==> src/rtl/mux8_rr_sched.sv <==
// -----------------------------------------------------------------------------
// mux8_rr_sched
//
// Round-robin scheduler that shares one 8:1 multiplexer among eight
// requesters. It drives the mux select code and a one-hot grant vector. Each
// grant has a bounded tenure, and one dead cycle separates successive owners,
// so logic downstream of the mux never samples a half-switched output.
//
// Ports:
//   clk            in   1  system clock, all state updates on rising edge
//   rst            in   1  synchronous active-high reset
//   req            in   8  req[i] asks for mux data input i
//   done           in   1  current owner finished (only looked at while valid=1)
//   sel            out  3  mux select code; index of the current/last owner
//   grant          out  8  one-hot grant, all zero when there is no owner
//   valid          out  1  mux output belongs to the grant owner this cycle
//   slice_expired  out  1  one-cycle pulse in the dead cycle that follows a
//                          release caused only by the tenure limit
//   dbg_state      out  2  current FSM state (IDLE=0, BUSY=1, SWITCH=2)
//
// Parameters:
//   SLICE_MAX  maximum consecutive valid cycles per grant; 0 = unlimited
//   CNT_W      tenure counter width; must be able to hold SLICE_MAX
//
// Handshake: a requester owns the mux output in exactly the cycles where its
// grant bit is set. valid is high in those same cycles. done is honoured only
// in a cycle where valid=1. A request has no acknowledge other than the grant,
// and a requester keeps req high for as long as it wants to keep the mux.
// -----------------------------------------------------------------------------
module mux8_rr_sched #(
    parameter int unsigned SLICE_MAX = 16,
    parameter int unsigned CNT_W     = 5
) (
    input  logic       clk,
    input  logic       rst,
    input  logic [7:0] req,
    input  logic       done,
    output logic [2:0] sel,
    output logic [7:0] grant,
    output logic       valid,
    output logic       slice_expired,
    output logic [1:0] dbg_state
);

    typedef enum logic [1:0] {
        ST_IDLE   = 2'd0,
        ST_BUSY   = 2'd1,
        ST_SWITCH = 2'd2
    } state_t;

    localparam logic [CNT_W-1:0] C_SLICE   = CNT_W'(SLICE_MAX);
    localparam logic [CNT_W-1:0] C_ONE     = CNT_W'(1);
    localparam logic [CNT_W-1:0] C_CNT_TOP = '1;
    localparam bit               C_LIMITED = (SLICE_MAX != 0);
    // In unlimited mode the counter only has to stop short of wrapping.
    localparam logic [CNT_W-1:0] C_CNT_CEIL = C_LIMITED ? C_SLICE : C_CNT_TOP;

    // ------------------------------------------------------------------
    // Registered state
    // ------------------------------------------------------------------
    state_t           r_state;
    logic [2:0]       r_sel;
    logic [7:0]       r_grant;
    logic             r_valid;
    logic             r_slice_exp;
    logic [CNT_W-1:0] r_cnt;
    logic [2:0]       r_last;

    // ------------------------------------------------------------------
    // Combinational signals
    // ------------------------------------------------------------------
    logic             w_arb_found;
    logic [2:0]       w_arb_idx;
    logic [2:0]       w_cand;
    logic             w_owner_req;
    logic             w_at_limit;
    logic             w_release;

    state_t           w_state_nxt;
    logic [2:0]       w_sel_nxt;
    logic [7:0]       w_grant_nxt;
    logic             w_valid_nxt;
    logic             w_slice_exp_nxt;
    logic [CNT_W-1:0] w_cnt_nxt;
    logic [2:0]       w_last_nxt;

    // ------------------------------------------------------------------
    // Round-robin search: start one past the last owner and wrap. The
    // 3-bit add wraps mod 8 on its own. The last owner itself is the final
    // candidate, so a lone requester gets the mux again.
    // ------------------------------------------------------------------
    always_comb begin
        w_arb_found = 1'b0;
        w_arb_idx   = r_last;
        w_cand      = r_last;
        for (int k = 1; k <= 8; k++) begin
            w_cand = r_last + 3'(k);
            if (!w_arb_found && req[w_cand]) begin
                w_arb_found = 1'b1;
                w_arb_idx   = w_cand;
            end
        end
    end

    // ------------------------------------------------------------------
    // Release conditions while BUSY
    // ------------------------------------------------------------------
    always_comb begin
        w_owner_req = req[r_sel];
        w_at_limit  = C_LIMITED && (r_cnt == C_SLICE);
        w_release   = done || !w_owner_req || w_at_limit;
    end

    // ------------------------------------------------------------------
    // Next-state and next-output logic
    // ------------------------------------------------------------------
    always_comb begin
        w_state_nxt     = r_state;
        w_sel_nxt       = r_sel;
        w_grant_nxt     = r_grant;
        w_valid_nxt     = r_valid;
        w_slice_exp_nxt = 1'b0;
        w_cnt_nxt       = r_cnt;
        w_last_nxt      = r_last;

        unique case (r_state)
            ST_IDLE, ST_SWITCH: begin
                if (w_arb_found) begin
                    w_state_nxt = ST_BUSY;
                    w_sel_nxt   = w_arb_idx;
                    w_grant_nxt = 8'h01 << w_arb_idx;
                    w_valid_nxt = 1'b1;
                    w_cnt_nxt   = C_ONE;
                    w_last_nxt  = w_arb_idx;
                end else begin
                    // Nobody is asking. sel keeps pointing at the last
                    // owner so the mux select lines stay quiet.
                    w_state_nxt = ST_IDLE;
                    w_grant_nxt = 8'h00;
                    w_valid_nxt = 1'b0;
                    w_cnt_nxt   = '0;
                end
            end

            ST_BUSY: begin
                if (w_release) begin
                    w_state_nxt = ST_SWITCH;
                    w_grant_nxt = 8'h00;
                    w_valid_nxt = 1'b0;
                    w_cnt_nxt   = '0;
                    // Flag the release as an expiry only when the limit is
                    // the sole cause. A finish that arrives on the same cycle
                    // still counts as a normal release.
                    w_slice_exp_nxt = w_at_limit && !done && w_owner_req;
                end else if (r_cnt != C_CNT_CEIL) begin
                    w_cnt_nxt = r_cnt + C_ONE;
                end
            end

            default: begin
                w_state_nxt = ST_IDLE;
                w_grant_nxt = 8'h00;
                w_valid_nxt = 1'b0;
                w_cnt_nxt   = '0;
            end
        endcase
    end

    // ------------------------------------------------------------------
    // State register
    // ------------------------------------------------------------------
    always_ff @(posedge clk) begin
        if (rst) begin
            r_state     <= ST_IDLE;
            r_sel       <= 3'd0;
            r_grant     <= 8'h00;
            r_valid     <= 1'b0;
            r_slice_exp <= 1'b0;
            r_cnt       <= '0;
            r_last      <= 3'd7;    // so that req[0] is searched first
        end else begin
            r_state     <= w_state_nxt;
            r_sel       <= w_sel_nxt;
            r_grant     <= w_grant_nxt;
            r_valid     <= w_valid_nxt;
            r_slice_exp <= w_slice_exp_nxt;
            r_cnt       <= w_cnt_nxt;
            r_last      <= w_last_nxt;
        end
    end

    assign sel           = r_sel;
    assign grant         = r_grant;
    assign valid         = r_valid;
    assign slice_expired = r_slice_exp;
    assign dbg_state     = r_state;

    // ------------------------------------------------------------------
    // Structural invariants
    // ------------------------------------------------------------------
    a_grant_onehot0 : assert property (@(posedge clk) disable iff (rst)
        $onehot0(r_grant));

    a_valid_matches_grant : assert property (@(posedge clk) disable iff (rst)
        r_valid == (r_grant != 8'h00));

    a_expired_only_in_switch : assert property (@(posedge clk) disable iff (rst)
        r_slice_exp |-> (r_state == ST_SWITCH));

    a_sel_held_in_switch : assert property (@(posedge clk) disable iff (rst)
        (r_state == ST_SWITCH) |-> $stable(r_sel));

endmodule
==> config.mk <==
export PLATFORM = asap7
export DESIGN_NAME = mux8_rr_sched
export DESIGN_NICKNAME = d
export VERILOG_FILES = /design/src/rtl/mux8_rr_sched.sv
export SDC_FILE = /design/constraint.sdc
export NUM_CORES = 1
export LEC_CHECK = 0
export ABC_AREA = 1
export CAP_MARGIN = 0
export CORE_AREA = 1 1 10.1 6.7
export CORNER = BC
export CTS_CLUSTER_SIZE = 25
export DETAILED_ROUTE_END_ITERATION = 8
export DIE_AREA = 0 0 11.1 7.7
export DONT_BUFFER_PORTS = 1
export PLACE_DENSITY = 0.74
export SLEW_MARGIN = 0
export SYNTH_ARGS = -nofsm -noshare
export SYNTH_HDL_FRONTEND = slang
export SYNTH_SLANG_ARGS = --single-unit
==> constraint.sdc <==
# times in ps, capacitances in fF
create_clock -name clk -period 750 [get_ports clk]
set_input_delay 0 -clock clk [delete_from_list [all_inputs] [get_ports clk]]
set_output_delay 0 -clock clk [all_outputs]
set_load 5 [all_outputs]
# Word level (Yosys, flattened, before mapping)
# Index checks and enable logic that the tools add are counted.
[op_classes]
n_eq_ne = 6
n_lt_le_gt_ge = 9
bitwise = 2
addsub = 8
reduce_logical = 24
n_shift = 1
n_mux = 47
[op_table]
columns = ["operator", "count"]
rows = [
  ["3-bit by 4-bit less-than comparator with 1-bit output (second input constant)", 9],
  ["1-bit binary-select mux with 3-bit select", 9],
  ["3-bit 2-to-1 mux", 8],
  ["1-bit 2-to-1 mux", 21],
  ["8-bit 2-to-1 mux", 2],
  ["8-bit case mux with 2 select lines", 1],
  ["3-bit adder (second input constant)", 4],
  ["5-bit 2-to-1 mux", 2],
  ["5-bit case mux with 2 select lines", 1],
  ["1-bit logical AND", 9],
  ["1-bit logical NOT", 9],
  ["1-bit by 3-bit << shifter with 8-bit output (first input constant)", 1],
  ["3-bit by 2-bit adder with 3-bit output (second input constant)", 2],
  ["5-bit by 1-bit adder with 5-bit output (second input constant)", 1],
  ["5-bit == test (second input constant)", 1],
  ["5-bit != test (second input constant)", 1],
  ["2-bit case mux with 2 select lines", 1],
  ["3-bit by 1-bit adder with 3-bit output (second input constant)", 1],
  ["3-bit != test (second input constant)", 1],
  ["3-bit OR reduction", 1],
  ["2-bit by 1-bit == test with 1-bit output (second input constant)", 1],
  ["2-bit == test (second input constant)", 1],
  ["2-bit logical NOT", 1],
  ["1-bit logical OR", 2],
  ["6 further kinds", 7],
]
[totals]
out_inout_bits = 15
elab_cells = 104
input_bits = 11
ff_bits = 23

# Longest topological paths before layout
# Gate-level depths: netlist (run 1).
[logic_depth]
depth_word = 28
mapped_depth = 16
ltp_nobuf = 15

# Worst setup path before layout (run 1)
# OpenSTA, ideal clock, no wires.
[synth_timing]
kind = "reg-to-reg"
from = "register r_last[0]"
to = "register r_grant[4], in the netlist grant[4]"
synth_period_minus_slack_ps = 280.4
n_path_buf = 1
setup_time_ps = 14.8
required_time_ps = 735.2
path_stages_with_launch = 15
t_arrival_ps = 265.7
slack_ps = 469.6
path_cell_list = "DFFHQNx1 > BUFx12f > XOR2x1 > OAI21x1 > AOI21x1 > NOR2x2 > NAND2x2 > NOR2x2 > NAND3x2 > AOI211x1 > NOR2x2 > INVx5 > NOR2x2 > NAND2x2 > OAI21x1"
[synth_via]
elab_chain_cells = 28
word_cells_on_any_way = 56
classes_between = "add/sub (7); shift (1); mux (34); reduce/logical (14)"
[synth_rtl]
columns = ["item", "line", "rtl"]
rows = [
  ["start: declaration", "67", "logic [2:0] r_last;"],
  ["start signal: assignment", "188", "r_last <= w_last_nxt;"],
  ["3-bit by 1-bit adder with 3-bit output", "97", "w_cand = r_last + 3'(k);"],
  ["1-bit binary-select mux with 3-bit select", "98", "if (!w_arb_found && req[w_cand]) begin"],
  ["1-bit 2-to-1 mux (implied by the code)", "98", ""],
  ["1-bit 2-to-1 mux", "98", ""],
  ["1-bit logical NOT", "98", ""],
  ["1-bit logical AND", "98", ""],
  ["1-bit 2-to-1 mux", "98", ""],
  ["1-bit logical NOT", "98", ""],
  ["[... 12 more ...]", "n/a", ""],
  ["1-bit logical AND", "98", ""],
  ["1-bit 2-to-1 mux", "98", ""],
  ["1-bit logical NOT", "98", ""],
  ["1-bit logical AND", "98", ""],
  ["3-bit 2-to-1 mux", "98", ""],
  ["1-bit by 3-bit << shifter with 8-bit output", "131", "w_grant_nxt = 8'h01 << w_arb_idx;"],
  ["8-bit 2-to-1 mux *", "128", "if (w_arb_found) begin"],
  ["8-bit case mux with 2 select lines *", "126", "unique case (r_state)"],
  ["end signal: assignment", "184", "r_grant <= w_grant_nxt;"],
  ["end: declaration", "63", "logic [7:0] r_grant;"],
]
# Mark *: on every way between the ends. The rest lies on a longest branch, timed or not. The select of a mux whose other input is x is not followed.
# A chain may end at the register's enable or synchronous reset.

# Final worst setup path (run 1)
[layout_timing]
from = "register r_last[0]"
to = "register r_sel[1], in the netlist sel[1]"
[layout_via]
elab_chain_cells = 26
word_cells_on_any_way = 54
classes_between = "add/sub (7); mux (32); reduce/logical (15)"
[layout_rtl]
columns = ["item", "line", "rtl"]
rows = [
  ["3-bit by 1-bit adder with 3-bit output", "97", ""],
  ["1-bit binary-select mux with 3-bit select", "98", ""],
  ["1-bit 2-to-1 mux (implied by the code)", "98", ""],
  ["1-bit 2-to-1 mux", "98", ""],
  ["1-bit logical NOT", "98", ""],
  ["1-bit logical AND", "98", ""],
  ["1-bit 2-to-1 mux", "98", ""],
  ["1-bit logical NOT", "98", ""],
  ["[... 10 more ...]", "n/a", ""],
  ["1-bit 2-to-1 mux", "98", ""],
  ["1-bit logical NOT", "98", ""],
  ["1-bit logical AND", "98", ""],
  ["1-bit 2-to-1 mux", "98", ""],
  ["1-bit logical NOT", "98", ""],
  ["1-bit logical AND", "98", ""],
  ["1-bit 2-to-1 mux", "98", ""],
  ["2-bit AND reduction (no line)", "n/a", ""],
  ["end signal: assignment", "183", "r_sel <= w_sel_nxt;"],
  ["end: declaration", "62", "logic [2:0] r_sel;"],
]
# Several ways; a longest one is shown, not always the timed one. The select of a mux whose other input is x is not followed.

==> results.json, run 1 <==
{
  "clk_pin_slew_ps": 30,
  "num_vias": 1964,
  "critPathCaptureType": "register",
  "yosysTopAreaCellShare_pct": 22.18,
  "placed_area_um2": 28.72,
  "yosys_warnings": 1,
  "grt_pass1_vias": 1740,
  "worst_slack_ps": 368.8,
  "drt_first_pass_iters": 4,
  "cts_tree": "built",
  "cp_max_fo": 17,
  "wirelength_um": 498,
  "grt-ovfl-total": 0,
  "grt_pass1_wl_um": 810,
  "n_antenna_cell": 0,
  "boundaryPins": 26,
  "synth_top_area_cell": "DFFHQNx1",
  "std_cell_rows": 20,
  "start_kind": "register",
  "grt_setup_unrepaired": "false",
  "synth.avg_cell_area_um2": 0.1162,
  "leakagePower_nw": 17.84,
  "fin_util_pct": 60.57,
  "drc": 0,
  "cap_violations": 0,
  "die_area_um2": 85.47,
  "clock-sinks": 22,
  "port_buffers": 0,
  "netlist_area_um2": 28.93,
  "grt_use_total_pct": 7.363,
  "yosysUniqueCellTypes": 29,
  "grt_max_degree": 18,
  "slew_viol_final": 0,
  "hold_violations": 0,
  "critPathKind": "register to register",
  "slew_headroom_pct": 50.18,
  "dieHeight_um": 7.700,
  "setup_violations": 0,
  "status": "finished, final reports clean",
  "final_cell_area_um2": 29.67,
  "cts-buffers-inserted": 3,
  "crit_required_ps": 782,
  "synthFlopType": "DFFHQNx1",
  "ys_top_cells_by_area": "DFFHQNx1, NAND2x1, OAI21x1, AOI21x1, INVx1",
  "cts_max_path_buffers": 2,
  "vias_per_cell": 6.680,
  "tightest_slew_ps": 159.4,
  "synth.ff_latch_count": 22,
  "cts_max_level": 1,
  "drtIter0Drc": 35,
  "fmax_mhz": 2623,
  "power.density_mw_per_mm2": 16260,
  "crit_arrival_ps": 413,
  "fin_crit_sh_pct": 50.83,
  "wire_per_inst_um": 1.694,
  "die_w_um": 11.10,
  "gp_congestion": 0.5240,
  "ant_nets": 0,
  "ir_drop_v": 0.004760,
  "synth_commonest_cells": "NAND2x1, INVx1, OAI21x1",
  "core_area_um2": 48.99,
  "synthArstFlopShare_pct": 0,
  "fin_setup_tns_ps": 0,
  "hold_slack_ps": 1.323,
  "synth_nets": 260,
  "cts_resized": 0,
  "synth_cells": 249,
  "clock_latency_ps": 37,
  "start_util_pct": 59.05,
  "hold_class": "primary input to register",
  "dp_slack_ps": 383.6,
  "cts.root.buffer_cell": "BUFx2",
  "dp_hpwl_um": 411.5,
  "yosysMostFrequentCell": "NAND2x1",
  "area_delta_synth_final_pct": 2.570,
  "layout.nets": 266,
  "layout_min_cycle_time_ps": 381.2,
  "skew_ps": 3.659,
  "drive_gt1_share_pct": 16.93,
  "ys_seq_area_share_pct": 22.18,
  "postCtsSetupBuffers": 0
}
==> sequential cells by signal, indices dropped and copies added (netlist names) <==
signal	cells
grant	8
r_cnt	5
r_last	3
sel	3
dbg_state	1
slice_expired	1
valid	1
==> worst max-delay path, stage by stage, from the launching register on <==
cell,delay [ps]
DFFHQNx1,101
INVx4,37
NAND2x1,11
NAND2x1,14
NAND2x1,15
AOI21x1,17
NOR2x2,16
NAND2x2,20
NOR3x1,25
NAND2x2,17
NAND2x1,10
AOI21x1,18
XOR2x1,28
NAND2x1,16
AOI21x1,11
BUFx2,14
==> cells in the final DEF, fill, tap and decap left out, drive strengths merged <==
| master | count |
|---|---|
| AND2 | 3 |
| NOR3 | 2 |
| OA21 | 3 |
| OAI21 | 26 |
| INV | 42 |
| XOR2 | 8 |
| AND5 | 1 |
| AO21 | 17 |
| DFFHQN | 22 |
| XNOR2 | 2 |
| AND3 | 12 |
| NOR2 | 22 |
| AOI21 | 22 |
| NAND2 | 52 |
| AOI211 | 1 |
| NAND3 | 5 |
| BUF | 12 |
| OR2 | 2 |
==> logic make-up after synthesis <==
logic type             synth area share (%)
XOR/XNOR                              5.746
buffers and inverters                 11.44
flip-flops                            22.18
AO/OA/AOI/OAI                         26.16
AND/OR/NAND/NOR                       34.48
==> path summary, 6_finish.rpt <==
path                                from                   to  slack (ps)  cells after the start
setup reg to reg  r_last[0]$_SDFFE_PP1P_  sel[1]$_SDFFE_PP0P_         369                     15
hold / removal                      done  r_cnt[4]$_SDFF_PP0_           1                      4
setup / recovery  r_last[0]$_SDFFE_PP1P_  sel[1]$_SDFFE_PP0P_         369                     15
hold reg to reg      r_cnt[1]$_SDFF_PP0_  r_cnt[1]$_SDFF_PP0_          50                      2
==> where the power goes <==
group / internal, W / total, W / switching (W) / leakage [nW]
Sequential: 0.0000671 / 0.0000880 / 0.0000209 / 3.52
Combinational: 0.000128 / 0.000374 / 0.000246 / 14.1
Clock: 0.00000625 / 0.0000209 / 0.0000147 / 0.179
==> routing by layer <==
| layer | track usage, % | routed length [um] |
|---|---|---|
| M5 | 0.8665 | 8 |
| M3 | 12.19 | 195 |
| M4 | 2.466 | 59 |
| M7 | 0 | 0 |
| M2 | 20.40 | 234 |
| M6 | 0 | 0 |
==> metrics by stage <==
| step | cells | power, W |
|---|---|---|
| finish | 294 | 0.0004826 |
| global route | 294 | 0.0005012 |
| global placement | 281 | 0.0004578 |
| floorplan | 249 | 0.0004470 |
| detailed placement | 281 | 0.0004586 |
| CTS | 294 | 0.0004831 |
==> layout make-up <==
cell class / count / area, um2
Fill cell: 282 / 19.32
Multi-Input combinational cell: 178 / 19.20
Sequential cell: 22 / 6.415
Inverter: 41 / 1.939
Tap cell: 40 / 1.166
Timing Repair Buffer: 9 / 0.6561
Clock buffer: 3 / 0.2187
Clock inverter: 1 / 0.07290
==> repair_timing <==
item / in CTS / in global routing
endpoints found under the hold margin: 20 / 0
endpoints found under the setup margin: 0 / 0
hold buffers: 9 / 0
No activity file was read; power rests on OpenSTA's default activity.
==> run 2: changes to the inputs <==
clock period = 370 ps   (was 750 ps; I/O delays follow)
==> results.json, run 2 (synthesized netlist as in run 1, its figures left out) <==
{
  "status": "finished, final reports clean",
  "dp_slack_ps": 64.09,
  "critPathCaptureType": "register",
  "path_buf_inv": 2,
  "r2r_end": "sel[1]$_SDFFE_PP0P_",
  "path_cells": "BUFx3 > XOR2x1 > OAI21x1 > AOI21x1 > NOR2x2 > NAND2x2 > NOR3x1 > NAND2x2 > NAND2x1 > AOI21x1 > XOR2x1 > NAND2x1 > AOI21x1 > BUFx2",
  "num_vias": 1919,
  "leakagePower_nw": 18.23,
  "final_cell_area_um2": 30.18,
  "cap_violations": 0,
  "power_frac_comb_pct": 80.6,
  "grt_use_total_pct": 7.386,
  "cts-buffers-inserted": 3,
  "port_buffers": 0,
  "die_area_um2": 85.47,
  "core_area_um2": 48.99,
  "clock_latency_ps": 37,
  "slew_headroom_pct": 74.23,
  "setup_violations": 0,
  "r2r_setup_slack_ps": 56,
  "drt_first_pass_iters": 4,
  "grt_setup_unrepaired": "false",
  "drtIter0Drc": 37,
  "crit_required_ps": 402,
  "layout_min_cycle_time_ps": 314.4,
  "power.density_mw_per_mm2": 32530,
  "start_util_pct": 59.05,
  "cts_resized": 0,
  "skew_ps": 4.176,
  "dp_hpwl_um": 410.2,
  "worst_slack_ps": 55.64,
  "path_common_cell": "AOI21x1",
  "boundaryPins": 26,
  "ctsHoldBuffers": 9,
  "std_cell_rows": 20,
  "pwr-share-seq_pct": 15.1,
  "cp_max_fo": 10,
  "fin_setup_tns_ps": 0,
  "cts_max_level": 1,
  "grt_max_degree": 14,
  "n_antenna_cell": 0,
  "clk_pin_slew_ps": 30,
  "crit_arrival_ps": 346,
  "grt-ovfl-total": 0,
  "power.switching_w": 0.0005693,
  "holdPathEnd": "slice_expired$_SDFF_PP0_",
  "die_w_um": 11.10,
  "cts_max_path_buffers": 2,
  "hold_slack_ps": 11.98,
  "ant_nets": 0,
  "cpLargestDelayFamily": "simple AND/OR/NAND/NOR gates",
  "wirelength_um": 481,
  "wire_per_inst_um": 1.603,
  "hold_class": "primary input to register",
  "area_delta_synth_final_pct": 4.334,
  "rr_worst_depth": 14,
  "p_int_w": 0.0004126,
  "worstReg2RegStart": "r_last[0]$_SDFFE_PP1P_",
  "slew_viol_final": 0,
  "cts_tree": "built",
  "grt_pass1_wl_um": 812,
  "clock-sinks": 22,
  "p_clk_share_pct": 4.3,
  "min-delay-start": "done",
  "postCtsSetupBuffers": 0,
  "fin_util_pct": 61.61,
  "fin_crit_sh_pct": 84.96,
  "final_cell_mix": "NAND2x1, INVx1, OAI21x1",
  "placed_area_um2": 29.16,
  "crit_path_top_delay_cell": "DFFHQNx1",
  "grt_pass1_vias": 1737,
  "vias_per_cell": 6.397,
  "layout.nets": 272,
  "final_common_cell": "NAND2x1",
  "start_kind": "register",
  "tightest_slew_ps": 82.46,
  "switching_share_pct": 57.98,
  "cts.root.buffer_cell": "BUFx2",
  "critPathKind": "register to register",
  "gp_congestion": 0.5491,
  "hold_depth": 6,
  "dieHeight_um": 7.700,
  "hold_violations": 0,
  "fmax_mhz": 3181,
  "largest_reg_flops": 8,
  "ir_drop_v": 0.01102,
  "drive_gt1_share_pct": 18.85,
  "fillers": 278,
  "drc": 0,
  "slowest_delay_ps": 43
}
run 2: cell types whose count changed in the layout (fill, tap and decap cells not counted):
cell | before | now
BUFx2 | 12 | 13
BUFx3 | 0 | 5
run 2: final cells by class:
| type | count | area [um2] | share of cell area, % |
|---|---|---|---|
| inverter | 41 | 1.939 | 6.425 |
| clock buffer | 3 | 0.2187 | 0.7246 |
| sequential | 22 | 6.415 | 21.26 |
| multi-input combinational | 178 | 19.20 | 63.62 |
| clock inverter | 1 | 0.07290 | 0.2415 |
| timing repair buffer | 15 | 1.166 | 3.865 |
| tap | 40 | 1.166 | 3.865 |
run 2: worst max-delay path by stage:
stage | start | slack (ps) | cells after the start | endpoint
final | r_last[0]$_SDFFE_PP1P_ | 56 | 14 | sel[1]$_SDFFE_PP0P_
after floorplan | r_last[0]$_SDFFE_PP1P_ | 90 | 14 | grant[4]$_SDFFE_PP0P_
after global placement | r_last[0]$_SDFFE_PP1P_ | 67 | 13 | sel[1]$_SDFFE_PP0P_
after detailed placement | r_last[0]$_SDFFE_PP1P_ | 64 | 14 | grant[4]$_SDFFE_PP0P_
after CTS | r_last[0]$_SDFFE_PP1P_ | 57 | 14 | sel[1]$_SDFFE_PP0P_
after global routing | r_last[0]$_SDFFE_PP1P_ | 43 | 14 | sel[1]$_SDFFE_PP0P_
run 2: through the flow:
stage	total power, W	instances
floorplan	0.0009060	249
global route	0.001024	300
detailed placement	0.0009364	286
CTS	0.0009852	299
finish	0.0009818	300
global placement	0.0009356	286
run 2: routing by layer:
metal / up-vias / GRT usage (%) / wire length (um)
M7: - / 0 / 0
M5: 0 / 1.274 / 11
M3: 96 / 11.59 / 186
M2: 1005 / 19.86 / 221
M6: 0 / 0 / 0
M4: 14 / 3.556 / 62
M1: 804 / - / -
run 2: tightest hold or removal path, cell delays in order:
cell	delay (ps)
BUFx2	10
BUFx2	12
AOI21x1	6
BUFx2	13
AND3x1	10
BUFx2	12
run 2: power groups by stage:
| stage | Sequential, W | Clock [W] | Combinational, W |
|---|---|---|---|
| detailed placement | 0.000153 | 0 | 0.000784 |
| global placement | 0.000152 | 0 | 0.000783 |
| CTS | 0.000149 | 0.0000420 | 0.000795 |
| global route | 0.000150 | 0.0000446 | 0.000830 |
| finish | 0.000148 | 0.0000419 | 0.000792 |
| floorplan | 0.000152 | 0 | 0.000754 |
